<file path="config.mk">
export PLATFORM = asap7
export DESIGN_NAME = pea_command_issuer_flat
export DESIGN_NICKNAME = d
export VERILOG_FILES = /design/src/rtl/pea_command_issuer_if.sv /design/src/rtl/pea_command_issuer.sv /design/src/flat_wrapper.sv
export SDC_FILE = /design/constraint.sdc
export NUM_CORES = 1
export LEC_CHECK = 0
export BUFFER_PORTS_ARGS = -buffer_cell BUFx2_ASAP7_75t_R
export CELL_PAD_IN_SITES_DETAIL_PLACEMENT = 1
export CELL_PAD_IN_SITES_GLOBAL_PLACEMENT = 2
export CORE_MARGIN = 2.5
export CORE_UTILIZATION = 34
export CORNER = BC
export DETAILED_ROUTE_END_ITERATION = 6
export GPL_TIMING_DRIVEN = 0
export HOLD_SLACK_MARGIN = 10.0
export PLACE_DENSITY_LB_ADDON = 0.15
export SLEW_MARGIN = 20
export SYNTH_ARGS = -nofsm -noshare
export SYNTH_HDL_FRONTEND = slang
export SYNTH_SLANG_ARGS = --single-unit
</file>
<file path="constraint.sdc">
# times in ps, capacitances in fF
create_clock -name clk -period 360 [get_ports clk]
set_input_delay 36 -clock clk [delete_from_list [all_inputs] [get_ports clk]]
set_output_delay 36 -clock clk [all_outputs]
set_load 2 [all_outputs]
</file>
<file path="src/rtl/pea_command_issuer_if.sv">
// Request, payload and FIFO-write bundle for pea_command_issuer.
//   master : host / FIFO side. Drives the request, the payload and the full flags.
//   slave  : issuer side. Drives the handshakes, the FIFO strobes and the done/error pulses.
//   req_*            operation request (op, arg1, arg2) with valid/ready handshake
//   pay_*            payload word stream with valid/ready handshake
//   cmd_full         command FIFO full
//   data_full        data FIFO full
//   wr_out_command   command FIFO write strobe
//   data_out_command encoded command word
//   wr_out_data      data FIFO write strobe
//   data_out_data    payload word
//   done             request completed pulse
//   error            request rejected pulse
interface pea_command_issuer_if #(
  parameter int word_size = 16
);
  logic                 req_valid;
  logic                 req_ready;
  logic [2:0]           req_op;
  logic [2:0]           req_arg1;
  logic [4:0]           req_arg2;
  logic                 pay_valid;
  logic                 pay_ready;
  logic [word_size-1:0] pay_data;
  logic                 cmd_full;
  logic                 data_full;
  logic                 wr_out_command;
  logic [word_size-1:0] data_out_command;
  logic                 wr_out_data;
  logic [word_size-1:0] data_out_data;
  logic                 done;
  logic                 error;

  modport master (
    output req_valid, req_op, req_arg1, req_arg2, pay_valid, pay_data, cmd_full, data_full,
    input  req_ready, pay_ready, wr_out_command, data_out_command, wr_out_data, data_out_data,
           done, error
  );

  modport slave (
    input  req_valid, req_op, req_arg1, req_arg2, pay_valid, pay_data, cmd_full, data_full,
    output req_ready, pay_ready, wr_out_command, data_out_command, wr_out_data, data_out_data,
           done, error
  );
endinterface

</file>
<file path="src/rtl/pea_command_issuer.sv">
// Host-side producer for the polynomial evaluation accelerator. Accepts one
// request (STP/EVP/EVB/RST), writes its payload words into the data FIFO and
// then the encoded command word into the command FIFO, so a command never
// becomes visible before all of its data.
// Ports:
//   clk   clock
//   rst   asynchronous reset, active-low
//   bus   request/payload/FIFO bundle (slave side)
//
// state   | meaning
// --------+-----------------------------------------------------------
// IDLE    | ready for a request (req_ready=1)
// CHECK   | validate op, size payload, register the command word
// PAYLOAD | forward payload words to the data FIFO until count hits 0
// COMMAND | write the command word once the command FIFO has room
// DONE    | one-cycle done pulse
// ERR     | one-cycle error pulse, nothing was written
module pea_command_issuer #(
  parameter int word_size = 16
) (
  input logic                  clk,
  input logic                  rst,
  pea_command_issuer_if.slave  bus
);

  typedef enum logic [2:0] {
    IDLE, CHECK, PAYLOAD, COMMAND, DONE, ERR
  } state_t;

  localparam logic [2:0] OP_STP = 3'd1;
  localparam logic [2:0] OP_EVP = 3'd2;
  localparam logic [2:0] OP_EVB = 3'd3;
  localparam logic [2:0] OP_RST = 3'd5;

  state_t               state;
  logic [5:0]           cnt;
  logic [2:0]           op_q;
  logic [2:0]           arg1_q;
  logic [4:0]           arg2_q;
  logic [word_size-1:0] cmd_q;

  logic [5:0] pay_cnt;
  logic       illegal;
  logic       wr_data;
  logic       wr_cmd;

  // Payload size and legality are decoded from the latched request.
  always_comb begin
    pay_cnt = 6'd0;
    illegal = 1'b0;
    case (op_q)
      OP_STP:  pay_cnt = {1'b0, arg2_q} + 6'd1;
      OP_EVP:  pay_cnt = 6'd1;
      OP_EVB: begin
        pay_cnt = {1'b0, arg2_q};
        illegal = (arg2_q == 5'd0);
      end
      OP_RST:  pay_cnt = 6'd0;
      default: illegal = 1'b1;
    endcase
  end

  // Strobes are combinational on the full flags so a full drop and a
  // waiting word produce a write in the same cycle.
  assign wr_data = (state == PAYLOAD) & bus.pay_valid & ~bus.data_full;
  assign wr_cmd  = (state == COMMAND) & ~bus.cmd_full;

  assign bus.req_ready        = (state == IDLE);
  assign bus.pay_ready        = (state == PAYLOAD) & ~bus.data_full;
  assign bus.wr_out_data      = wr_data;
  assign bus.data_out_data    = bus.pay_data;
  assign bus.wr_out_command   = wr_cmd;
  assign bus.data_out_command = cmd_q;
  assign bus.done             = (state == DONE);
  assign bus.error            = (state == ERR);

  always_ff @(posedge clk or negedge rst) begin
    if (!rst) begin
      state  <= IDLE;
      cnt    <= 6'd0;
      op_q   <= 3'd0;
      arg1_q <= 3'd0;
      arg2_q <= 5'd0;
      cmd_q  <= '0;
    end else begin
      case (state)
        IDLE: begin
          if (bus.req_valid) begin
            op_q   <= bus.req_op;
            arg1_q <= bus.req_arg1;
            arg2_q <= bus.req_arg2;
            state  <= CHECK;
          end
        end
        CHECK: begin
          // instr field is 8 bits: 5 zero bits above the 3-bit op.
          cmd_q <= word_size'({arg2_q, arg1_q, 5'b00000, op_q});
          if (illegal) begin
            state <= ERR;
          end else if (pay_cnt == 6'd0) begin
            state <= COMMAND;
          end else begin
            cnt   <= pay_cnt;
            state <= PAYLOAD;
          end
        end
        PAYLOAD: begin
          if (wr_data) begin
            cnt <= cnt - 6'd1;
            if (cnt == 6'd1) state <= COMMAND;
          end
        end
        COMMAND: begin
          if (wr_cmd) state <= DONE;
        end
        DONE:    state <= IDLE;
        ERR:     state <= IDLE;
        default: state <= IDLE;
      endcase
    end
  end

endmodule

</file>
<file path="src/flat_wrapper.sv">
// flat-port wrapper written by rule: the top's interface ports become plain ports
module pea_command_issuer_flat 
#(
  parameter int word_size = 16
)
  (clk, rst, bus_req_valid, bus_req_op, bus_req_arg1, bus_req_arg2, bus_pay_valid, bus_pay_data, bus_cmd_full, bus_data_full, bus_req_ready, bus_pay_ready, bus_wr_out_command, bus_data_out_command, bus_wr_out_data, bus_data_out_data, bus_done, bus_error);
  pea_command_issuer_if #(.word_size(word_size)) bus_i ();
  input logic clk;
  input logic rst;
  input wire logic [$bits(bus_i.req_valid)-1:0] bus_req_valid;
  input wire logic [$bits(bus_i.req_op)-1:0] bus_req_op;
  input wire logic [$bits(bus_i.req_arg1)-1:0] bus_req_arg1;
  input wire logic [$bits(bus_i.req_arg2)-1:0] bus_req_arg2;
  input wire logic [$bits(bus_i.pay_valid)-1:0] bus_pay_valid;
  input wire logic [$bits(bus_i.pay_data)-1:0] bus_pay_data;
  input wire logic [$bits(bus_i.cmd_full)-1:0] bus_cmd_full;
  input wire logic [$bits(bus_i.data_full)-1:0] bus_data_full;
  output wire logic [$bits(bus_i.req_ready)-1:0] bus_req_ready;
  output wire logic [$bits(bus_i.pay_ready)-1:0] bus_pay_ready;
  output wire logic [$bits(bus_i.wr_out_command)-1:0] bus_wr_out_command;
  output wire logic [$bits(bus_i.data_out_command)-1:0] bus_data_out_command;
  output wire logic [$bits(bus_i.wr_out_data)-1:0] bus_wr_out_data;
  output wire logic [$bits(bus_i.data_out_data)-1:0] bus_data_out_data;
  output wire logic [$bits(bus_i.done)-1:0] bus_done;
  output wire logic [$bits(bus_i.error)-1:0] bus_error;
  assign bus_i.req_valid = bus_req_valid;
  assign bus_i.req_op = bus_req_op;
  assign bus_i.req_arg1 = bus_req_arg1;
  assign bus_i.req_arg2 = bus_req_arg2;
  assign bus_i.pay_valid = bus_pay_valid;
  assign bus_i.pay_data = bus_pay_data;
  assign bus_i.cmd_full = bus_cmd_full;
  assign bus_i.data_full = bus_data_full;
  assign bus_req_ready = bus_i.req_ready;
  assign bus_pay_ready = bus_i.pay_ready;
  assign bus_wr_out_command = bus_i.wr_out_command;
  assign bus_data_out_command = bus_i.data_out_command;
  assign bus_wr_out_data = bus_i.wr_out_data;
  assign bus_data_out_data = bus_i.data_out_data;
  assign bus_done = bus_i.done;
  assign bus_error = bus_i.error;
  pea_command_issuer #(.word_size(word_size)) u_core (.clk(clk), .rst(rst), .bus(bus_i));
endmodule
</file>
==> results.toml, run 1 <==
[yosys]
synth_cells = 210
yosysUniqueCellTypes = 34
yosysMostFrequentCell = "DFFASRHQNx1"
synth.avg_cell_area_sq_um = 0.1311
synth_area_leaders = "DFFASRHQNx1 (43%), OA21x2 (7.8%), BUFx2 (7.4%)"
yosysSeqAreaShare_pct = 42.69
synth_ff_type = "DFFASRHQNx1"
synthTopCellsByCount = "DFFASRHQNx1 (31), BUFx2 (28), INVx1 (26)"
yosys_warnings = 1
synth_top_area_share_pct = 42.69
synth_largest_area_cell = "DFFASRHQNx1"
syn_area_sq_um = 27.53
ys_async_sr_fraction_pct = 100.0
synth-seq-cells = 31

[timing]
clock.fmax_mhz = 4246
period_share_pct = 65.43
slew_headroom_pct = 63.37
setup_viol = 0
fin_crit_ps = 235.5
rsz0062_at_grt = "no"
clock-skew-final_ps = 3.350
slew_violations = 0
fin_setup_tns_ps = 0
tightest_slew_ps = 117.2
hold_viol = 0

[layout]
area_delta_synth_final_pct = 30.19
drive_gt1_share_pct = 44.87
fin_nets = 344
antennaDiodeCount = 0
finalCoreUtilization_pct = 46.55

[floorplan]
row_count = 32
fp.dieW_microns = 14.00
design.core.area_sq_um = 76.98
die_h_microns = 14.00
die-area_sq_um = 195.9
num_io_pins = 71
start_util_pct = 35.76

[global_routing]
use_m2_pct = 8.506
use_m4_pct = 3.546
gr-max-usage-layer = "M2"
grt_pass1_vias = 2202
grtUsagem3_pct = 8.409
grt_max_degree = 32
grt_first_pass_wirelength_microns = 1148
grt_overflow_total = 0
grt_use_total_pct = 4.614

[clocking]
postCtsSetupBuffers = 0
cts_tree = "done"
cts_buffer_depth = 2
htree_num_levels = 2
clk_latency_ps = 38
post_cts_resize_count = 0
postCtsHoldBufs = 10
cts_buffers = 5
clk_pin_slew_worst_paths_ps = 24
cts-root-buf = "BUFx2"
cts_sinks = 31

[routing]
drt_iter0_drc = 27
via_count = 2097
drt_pass1_iterations = 2
final_antenna_net_count = 0
wirelength_microns = 717
via_per_inst = 5.577
avgRoutedWirePerCell_microns = 1.907
drc = 0

[setup_path]
critPathKind = "reg -> out"
path_max_fanout = 10
timing.critical_path.from_type = "register"
crit_arrival_ps = 200
cp.required_ps = 324
end_kind = "output pin"

[pwr]
ir_worst_vdd_v = 0.004476
power_leakage_nw = 17.43
power_mw = 0.8498
power_per_cell_area_nw_per_um2 = 23710

[outcome]
status = "finished, final reports clean"

[hold_path]
min_path_type = "in -> async"

[place]
dp.final_hpwl_microns = 571.5
place_congestion = 0.5161
portBuffers = 49

[job]
max_cap_viol_count = 0
[layout make-up]
cell class                      count  area [sq um]
Tap cell                           64         1.866
Buffer                             31         2.420
Tie cell                           36         1.575
Sequential cell                    31         11.75
Timing Repair Buffer               60         4.374
Fill cell                         558         41.14
Inverter                           28         1.283
Multi-Input combinational cell    118         11.98
Clock inverter                      2        0.1458
Clock buffer                        6        0.4374
[power breakdown]
part / internal, mW / total [mW] / switching [mW] / leakage, nW
Sequential: 0.225 / 0.282 / 0.0572 / 3.63
Clock: 0.0252 / 0.0738 / 0.0485 / 0.359
Combinational: 0.248 / 0.494 / 0.246 / 13.4
[cells in the final DEF, fill, tap and decap left out, types with 2 or more instances in the layout]
cell / count
INVx3: 2
AND4x1: 3
BUFx2: 94
NAND2x1: 17
TIELOx1: 5
AO21x1: 17
BUFx6f: 2
OR3x1: 2
AND2x2: 6
TIEHIx1: 31
DFFASRHQNx1: 31
AND3x1: 10
OAI21x1: 5
OR4x1: 4
AO221x1: 2
OA21x2: 21
XNOR2x2: 2
OAI22x1: 2
AOI22x1: 3
NOR2x1: 12
AND4x2: 2
INVx1: 26
[worst max-delay path, cell delays in order (launching register included)]
cell         delay [ps]
DFFASRHQNx1          64
NAND2x2              20
NOR2x1               13
BUFx2                27
AND2x2               19
BUFx2                15
[state kept, by name, summed over array words and instances (netlist names)]
name / flops
u_core.op_q: 3
u_core.arg2_q: 5
u_core.bus.data_out_command: 11
u_core.state: 3
u_core.arg1_q: 3
u_core.cnt: 6
[per-layer routing]
| layer | up-vias | routed length (microns) |
|---|---|---|
| M2 | 1128 | 257 |
| M3 | 91 | 313 |
| M1 | 837 | - |
| M7 | - | 0 |
| M4 | 41 | 96 |
| M6 | 0 | 0 |
| M5 | 0 | 50 |
[path summary, 6_finish.rpt]
path                                             start                            to  slack, ps  cells after the start
hold reg to reg              u_core.cnt[3]$_DFFE_PN0P_     u_core.cnt[3]$_DFFE_PN0P_         41                      1
max in group asynchronous                          rst  u_core.arg2_q[0]$_DFFE_PN0P_        311                      2
hold / removal                                     rst   u_core.state[1]$_DFFE_PN0P_         15                      2
min in group clk                       bus_req_arg1[0]  u_core.arg1_q[0]$_DFFE_PN0P_         16                      4
setup / recovery           u_core.state[2]$_DFFE_PN0P_                 bus_pay_ready        124                      5
setup reg to reg           u_core.state[2]$_DFFE_PN0P_     u_core.cnt[5]$_DFFE_PN0P_        156                      5
[per-stage QoR]
step,worst slack [ps],hold WS (ps),std cells,area [sq um]
final,124.5,15.50,376,35.84
after global routing,114.6,14.14,376,35.84
after CTS,122.8,12.40,375,35.76
after detailed placement,160.8,41.22,357,34.45
after global placement,162.4,40.86,357,34.45
after floorplan,177.5,19.10,244,29.01
[cell families (layout without fill, tap and decap cells)]
group	Yosys count	count (layout)	synth area share, %
other	2	36	0.3178
AO/OA/AOI/OAI	54	54	21.29
buffers and inverters	59	127	13.45
flip-flops	31	31	42.69
XOR/XNOR	3	3	1.748
AND/OR/NAND/NOR	61	61	20.50
(Power assumes the default switching activity.)
==> run 2, diff against run 1 <==
--- a/config.mk
+++ b/config.mk
@@ -9,7 +9,7 @@
 export CELL_PAD_IN_SITES_DETAIL_PLACEMENT = 1
 export CELL_PAD_IN_SITES_GLOBAL_PLACEMENT = 2
 export CORE_MARGIN = 2.5
-export CORE_UTILIZATION = 34
+export CORE_UTILIZATION = 29
 export CORNER = BC
 export DETAILED_ROUTE_END_ITERATION = 6
 export GPL_TIMING_DRIVEN = 0
==> constraint.sdc (replaced) <==
# times in ps, capacitances in fF
create_clock -name clk -period 190 [get_ports clk]
set_input_delay 19 -clock clk [delete_from_list [all_inputs] [get_ports clk]]
set_output_delay 19 -clock clk [all_outputs]
set_load 2 [all_outputs]
==> run 2 against run 1 <==
Combinational power up 120%. Non-clock buffer count grew 39. Via count up 9.6%. Sequential share of layout area fell by 2.9 points. Setup slack worse by 120 ps. Largest power group unchanged.
==> results.toml, run 2 (synthesized netlist as in run 1, its figures left out) <==
[outcome]
status = "finished, final reports clean"

[timing]
slew_headroom_pct = 80.89
fin_crit_ps = 186.5
hold_viol = 0
clock-skew-final_ps = 3.738
setup_viol = 0
period_share_pct = 98.17
tightest_slew_ps = 61.14
slew_violations = 0
rsz0062_at_grt = "yes"
fin_hold_ws_ps = 13.28
fin_setup_tns_ps = 0
setup_ws_ps = 3.468
clock.fmax_mhz = 5361

[clocking]
cts_buffer_depth = 2
htree_num_levels = 2
clk_latency_ps = 39
cts-root-buf = "BUFx2"
cts_buffers = 5
cts_sinks = 31
clk_pin_slew_worst_paths_ps = 25
cts_tree = "done"

[pwr]
power_per_cell_area_nw_per_um2 = 44490
power_leakage_nw = 20.40
ir_worst_vdd_v = 0.008256
power_mw = 1.752

[setup_path]
reg2reg_depth = 5
cp.required_ps = 216
timing.critical_path.from_type = "register"
r2r_slack_ps = 3
end_kind = "register"
critPathKind = "reg -> reg"
path_max_fanout = 7
crit_arrival_ps = 212
r2r_start = "u_core.op_q[1]$_DFFE_PN0P_"
rr_endpoint = "u_core.cnt[5]$_DFFE_PN0P_"

[routing]
drc = 0
wirelength_microns = 765
drt_iter0_drc = 55
final_antenna_net_count = 0
via_count = 2298
avgRoutedWirePerCell_microns = 1.817
drt_pass1_iterations = 2
via_per_inst = 5.458

[floorplan]
die-area_sq_um = 217.3
die_h_microns = 14.74
design.core.area_sq_um = 91.34
row_count = 35
start_util_pct = 30.14
fp.dieW_microns = 14.74
num_io_pins = 71

[global_routing]
grt_max_degree = 19
grt_first_pass_wirelength_microns = 1173
grt_overflow_total = 0
grt_pass1_vias = 2307
grt_use_total_pct = 4.337

[hold_path]
hold_depth = 4
min-delay-start = "bus_req_op[0]"
min_path_type = "in -> reg"
min_to = "u_core.op_q[0]$_DFFE_PN0P_"

[layout]
final_common_cell = "BUFx2"
antennaDiodeCount = 0
fin_nets = 383
largest_reg_flops = 11
final_cell_mix = "BUFx2 (106), DFFASRHQNx1 (31), TIEHIx1 (31)"
drive_gt1_share_pct = 51.28
nFillCells = 666
area_delta_synth_final_pct = 43.01

[place]
dp.final_hpwl_microns = 570.7
pre_cts_ws_ps = -5.648
portBuffers = 49
place_congestion = 0.5367

[job]
max_cap_viol_count = 0
[run 2: cell types whose count changed in the layout (fill, tap and decap cells not counted), sizes merged]
| cell | delta |
|---|---|
| BUF | +39 |
[run 2: repair_timing]
item,in CTS,in global routing
hold endpoints to repair,43,0
resized for setup,6,1
hold buffers,27,0
endpoints found under the setup margin,9,9
setup buffers,13,11
pin swaps,2,4
[run 2: cell type report]
type                       instances  area, sq um  area share [%]
tap                               70        2.041           5.185
buffer                            30        2.362           6.000
clock inverter                     2       0.1458          0.3704
sequential                        31        11.75           29.85
multi-input combinational        118        12.10           30.74
tie                               36        1.575           4.000
clock buffer                       6       0.4374           1.111
inverter                          28        1.283           3.259
timing repair buffer             100        7.669           19.48
[run 2: metal layers]
| metal | track usage, % | wire (microns) | vias to the layer above |
|---|---|---|---|
| M1 | - | - | 915 |
| M2 | 8.194 | 278 | 1242 |
| M3 | 7.860 | 330 | 106 |
| M4 | 3.217 | 106 | 35 |
| M5 | 2.209 | 50 | 0 |
| M6 | 0 | 0 | 0 |
| M7 | 0 | 0 | - |
[run 2: critical path, cell delays in order, from the launching register on]
cell and delay (ps):
DFFASRHQNx1 55, AND2x2 23, OR5x1 35, OAI21x1 25
AO21x1 17, OA21x2 16
[run 2: worst max-delay path by stage]
stage	startpoint	to	slack, ps	depth (start not counted)
2_1_floorplan	u_core.op_q[1]$_DFFE_PN0P_	u_core.cnt[5]$_DFFE_PN0P_	7	5
3_3_place_gp	u_core.state[2]$_DFFE_PN0P_	u_core.cnt[5]$_DFFE_PN0P_	-6	5
3_5_place_dp	u_core.state[2]$_DFFE_PN0P_	u_core.cnt[5]$_DFFE_PN0P_	-6	5
4_1_cts	u_core.state[0]$_DFFE_PN0P_	bus_pay_ready	-1	6
5_1_grt	u_core.op_q[1]$_DFFE_PN0P_	u_core.cnt[5]$_DFFE_PN0P_	-0.5	5
6_report	u_core.op_q[1]$_DFFE_PN0P_	u_core.cnt[5]$_DFFE_PN0P_	3	5
[run 2: power by group]
part / leakage [nW] / total, mW / switching (mW) / internal [mW]
combinational: 16.4 / 1.10 / 0.529 / 0.575
clock: 0.359 / 0.140 / 0.0920 / 0.0478
sequential: 3.63 / 0.508 / 0.0819 / 0.426
total: 20.4 / 1.75 / 0.703 / 1.05
[run 2: metrics by stage]
stage                     util, %  instances  cell area [sq um]
after CTS                   42.19        411              38.53
after global routing        43.10        421              39.37
after floorplan                 -        244              29.01
final                       43.10        421              39.37
after global placement      37.91        363              34.63
after detailed placement    37.91        363              34.63
==> run 3, diff against run 2 <==
--- a/config.mk
+++ b/config.mk
@@ -8,6 +8,7 @@
 export BUFFER_PORTS_ARGS = -buffer_cell BUFx2_ASAP7_75t_R
 export CELL_PAD_IN_SITES_DETAIL_PLACEMENT = 1
 export CELL_PAD_IN_SITES_GLOBAL_PLACEMENT = 2
+export CORE_ASPECT_RATIO = 0.5
 export CORE_MARGIN = 2.5
 export CORE_UTILIZATION = 29
 export CORNER = BC
==> run 3 against run 2 <==
Final area is 2.6% lower. Highest routed layer unchanged. Critical endpoint is now u_core.cnt[0]$_DFFE_PN0P_. Combinational power hardly changed. Fmax is 0.72% lower. Critical path depth is 1 higher.
==> results.toml, run 3 (synthesized netlist as in run 1, its figures left out) <==
[setup_path]
crit_arrival_ps = 215
timing.critical_path.from_type = "register"
r2r_slack_ps = 2
r2r_start = "u_core.arg2_q[1]$_DFFE_PN0P_"
end_kind = "register"
crit_start = "u_core.arg2_q[1]$_DFFE_PN0P_"
critPathKind = "reg -> reg"
path_max_fanout = 7
cp.required_ps = 217

[layout]
area_delta_synth_final_pct = 39.25
multi_input_area_sq_um = 11.98
nFillCells = 618
stdcell_area_sq_um = 38.33
final_cell_mix = "BUFx2 (101), DFFASRHQNx1 (31), TIEHIx1 (31)"
drive_gt1_share_pct = 50.15
fin_nets = 376
antennaDiodeCount = 0
largest_reg_flops = 11
seq_area_sq_um = 11.75
final_common_cell = "BUFx2"

[place]
place_area_sq_um = 33.99
dp.final_hpwl_microns = 605.8
pre_cts_ws_ps = -4.487
place_congestion = 0.4998
portBuffers = 49

[routing]
wirelength_microns = 815
via_per_inst = 5.951
drt_iter0_drc = 35
drc = 0
drt_pass1_iterations = 3
final_antenna_net_count = 0
avgRoutedWirePerCell_microns = 2.084
via_count = 2327

[clocking]
cts_tree = "done"
cts-root-buf = "BUFx4"
cts_buffers = 5
cts_sinks = 31
htree_num_levels = 2
clk_latency_ps = 41
clk_pin_slew_worst_paths_ps = 16
cts_buffer_depth = 2

[floorplan]
design.core.area_sq_um = 88.88
num_io_pins = 71
fp.dieW_microns = 18.78
start_util_pct = 30.97
die-area_sq_um = 223.3
row_count = 24
die_h_microns = 11.89

[global_routing]
grt_pass1_vias = 2314
grt_overflow_total = 0
grt_max_degree = 22
grt_use_total_pct = 4.407
grt_first_pass_wirelength_microns = 1224

[timing]
rsz0062_at_grt = "yes"
setup_ws_ps = 2.107
slew_headroom_pct = 76.92
fin_setup_tns_ps = 0
hold_viol = 0
tightest_slew_ps = 73.84
period_share_pct = 98.89
fin_crit_ps = 187.9
setup_viol = 0
clock-skew-final_ps = 2.298
slew_violations = 0
clock.fmax_mhz = 5322

[pwr]
power_leakage_nw = 20.11
power_per_cell_area_nw_per_um2 = 46630
ir_worst_vdd_v = 0.007032

[job]
max_cap_viol_count = 0

[outcome]
status = "finished, final reports clean"

[hold_path]
min_path_type = "in -> reg"
min-delay-start = "bus_req_arg1[1]"
## run 3: repair_timing
item	in CTS	in global routing
setup buffers	15	2
endpoints found under the hold margin	43	0
pin swaps	2	2
endpoints found under the setup margin	7	5
resized for setup	3	2
hold buffers	27	0
## run 3: stage by stage
stage	hold slack [ps]	power (mW)	util [%]	std cells
after global placement	34.00	1.480	38.24	341
after global routing	12.83	1.864	43.13	391
final	13.41	1.787	43.13	391
after detailed placement	34.11	1.490	38.24	341
after CTS	13.14	1.795	43.06	390
after floorplan	2.097	1.313	-	244
## run 3: worst max-delay path, stage by stage, from the launching register on
cell and delay (ps):
DFFASRHQNx1 43, BUFx6f 17, AND4x1 25, AND4x2 31, OA21x2 22, AO221x1 17, OA21x2 16
## run 3: per-layer routing
| metal | track usage (%) | routed length, microns | part of all wire (%) | up-vias |
|---|---|---|---|---|
| M7 | 0 | 0 | 0 | - |
| M1 | - | - | - | 900 |
| M5 | 1.548 | 40 | 4.9 | 0 |
| M4 | 3.456 | 132 | 16 | 26 |
| M2 | 9.265 | 326 | 40 | 1267 |
| M3 | 7.460 | 316 | 39 | 134 |
| M6 | 0 | 0 | 0 | 0 |
## run 3: area by class of cell
cell class / count / share of cell area, %
multi-input cells: 118 / 31.27
clock buffers: 7 / 2.396
repair buffers: 93 / 18.37
plain buffers: 30 / 6.162
flip-flops and latches: 31 / 30.66
tie cells: 36 / 4.108
inverters: 28 / 3.385
well taps: 48 / 3.652
## run 3: path summary, 6_finish.rpt
path                                                                    end  cells after the start
worst max-delay path                              u_core.cnt[0]$_DFFE_PN0P_                      6
worst min-delay path                           u_core.arg1_q[1]$_DFFE_PN0P_                      4
worst max register to register                    u_core.cnt[0]$_DFFE_PN0P_                      6
worst min register to register                    u_core.cnt[3]$_DFFE_PN0P_                      1
max in group asynchronous                       u_core.state[1]$_DFFE_PN0P_                      5
min in group asynchronous       u_core.bus.data_out_command[15]$_DFFE_PN0P_                      4
## run 3: power by group
part           switching, mW  internal (mW)  total [mW]
registers             0.0828          0.427       0.510
logic                  0.521          0.544        1.07
clock network         0.0902          0.122       0.212
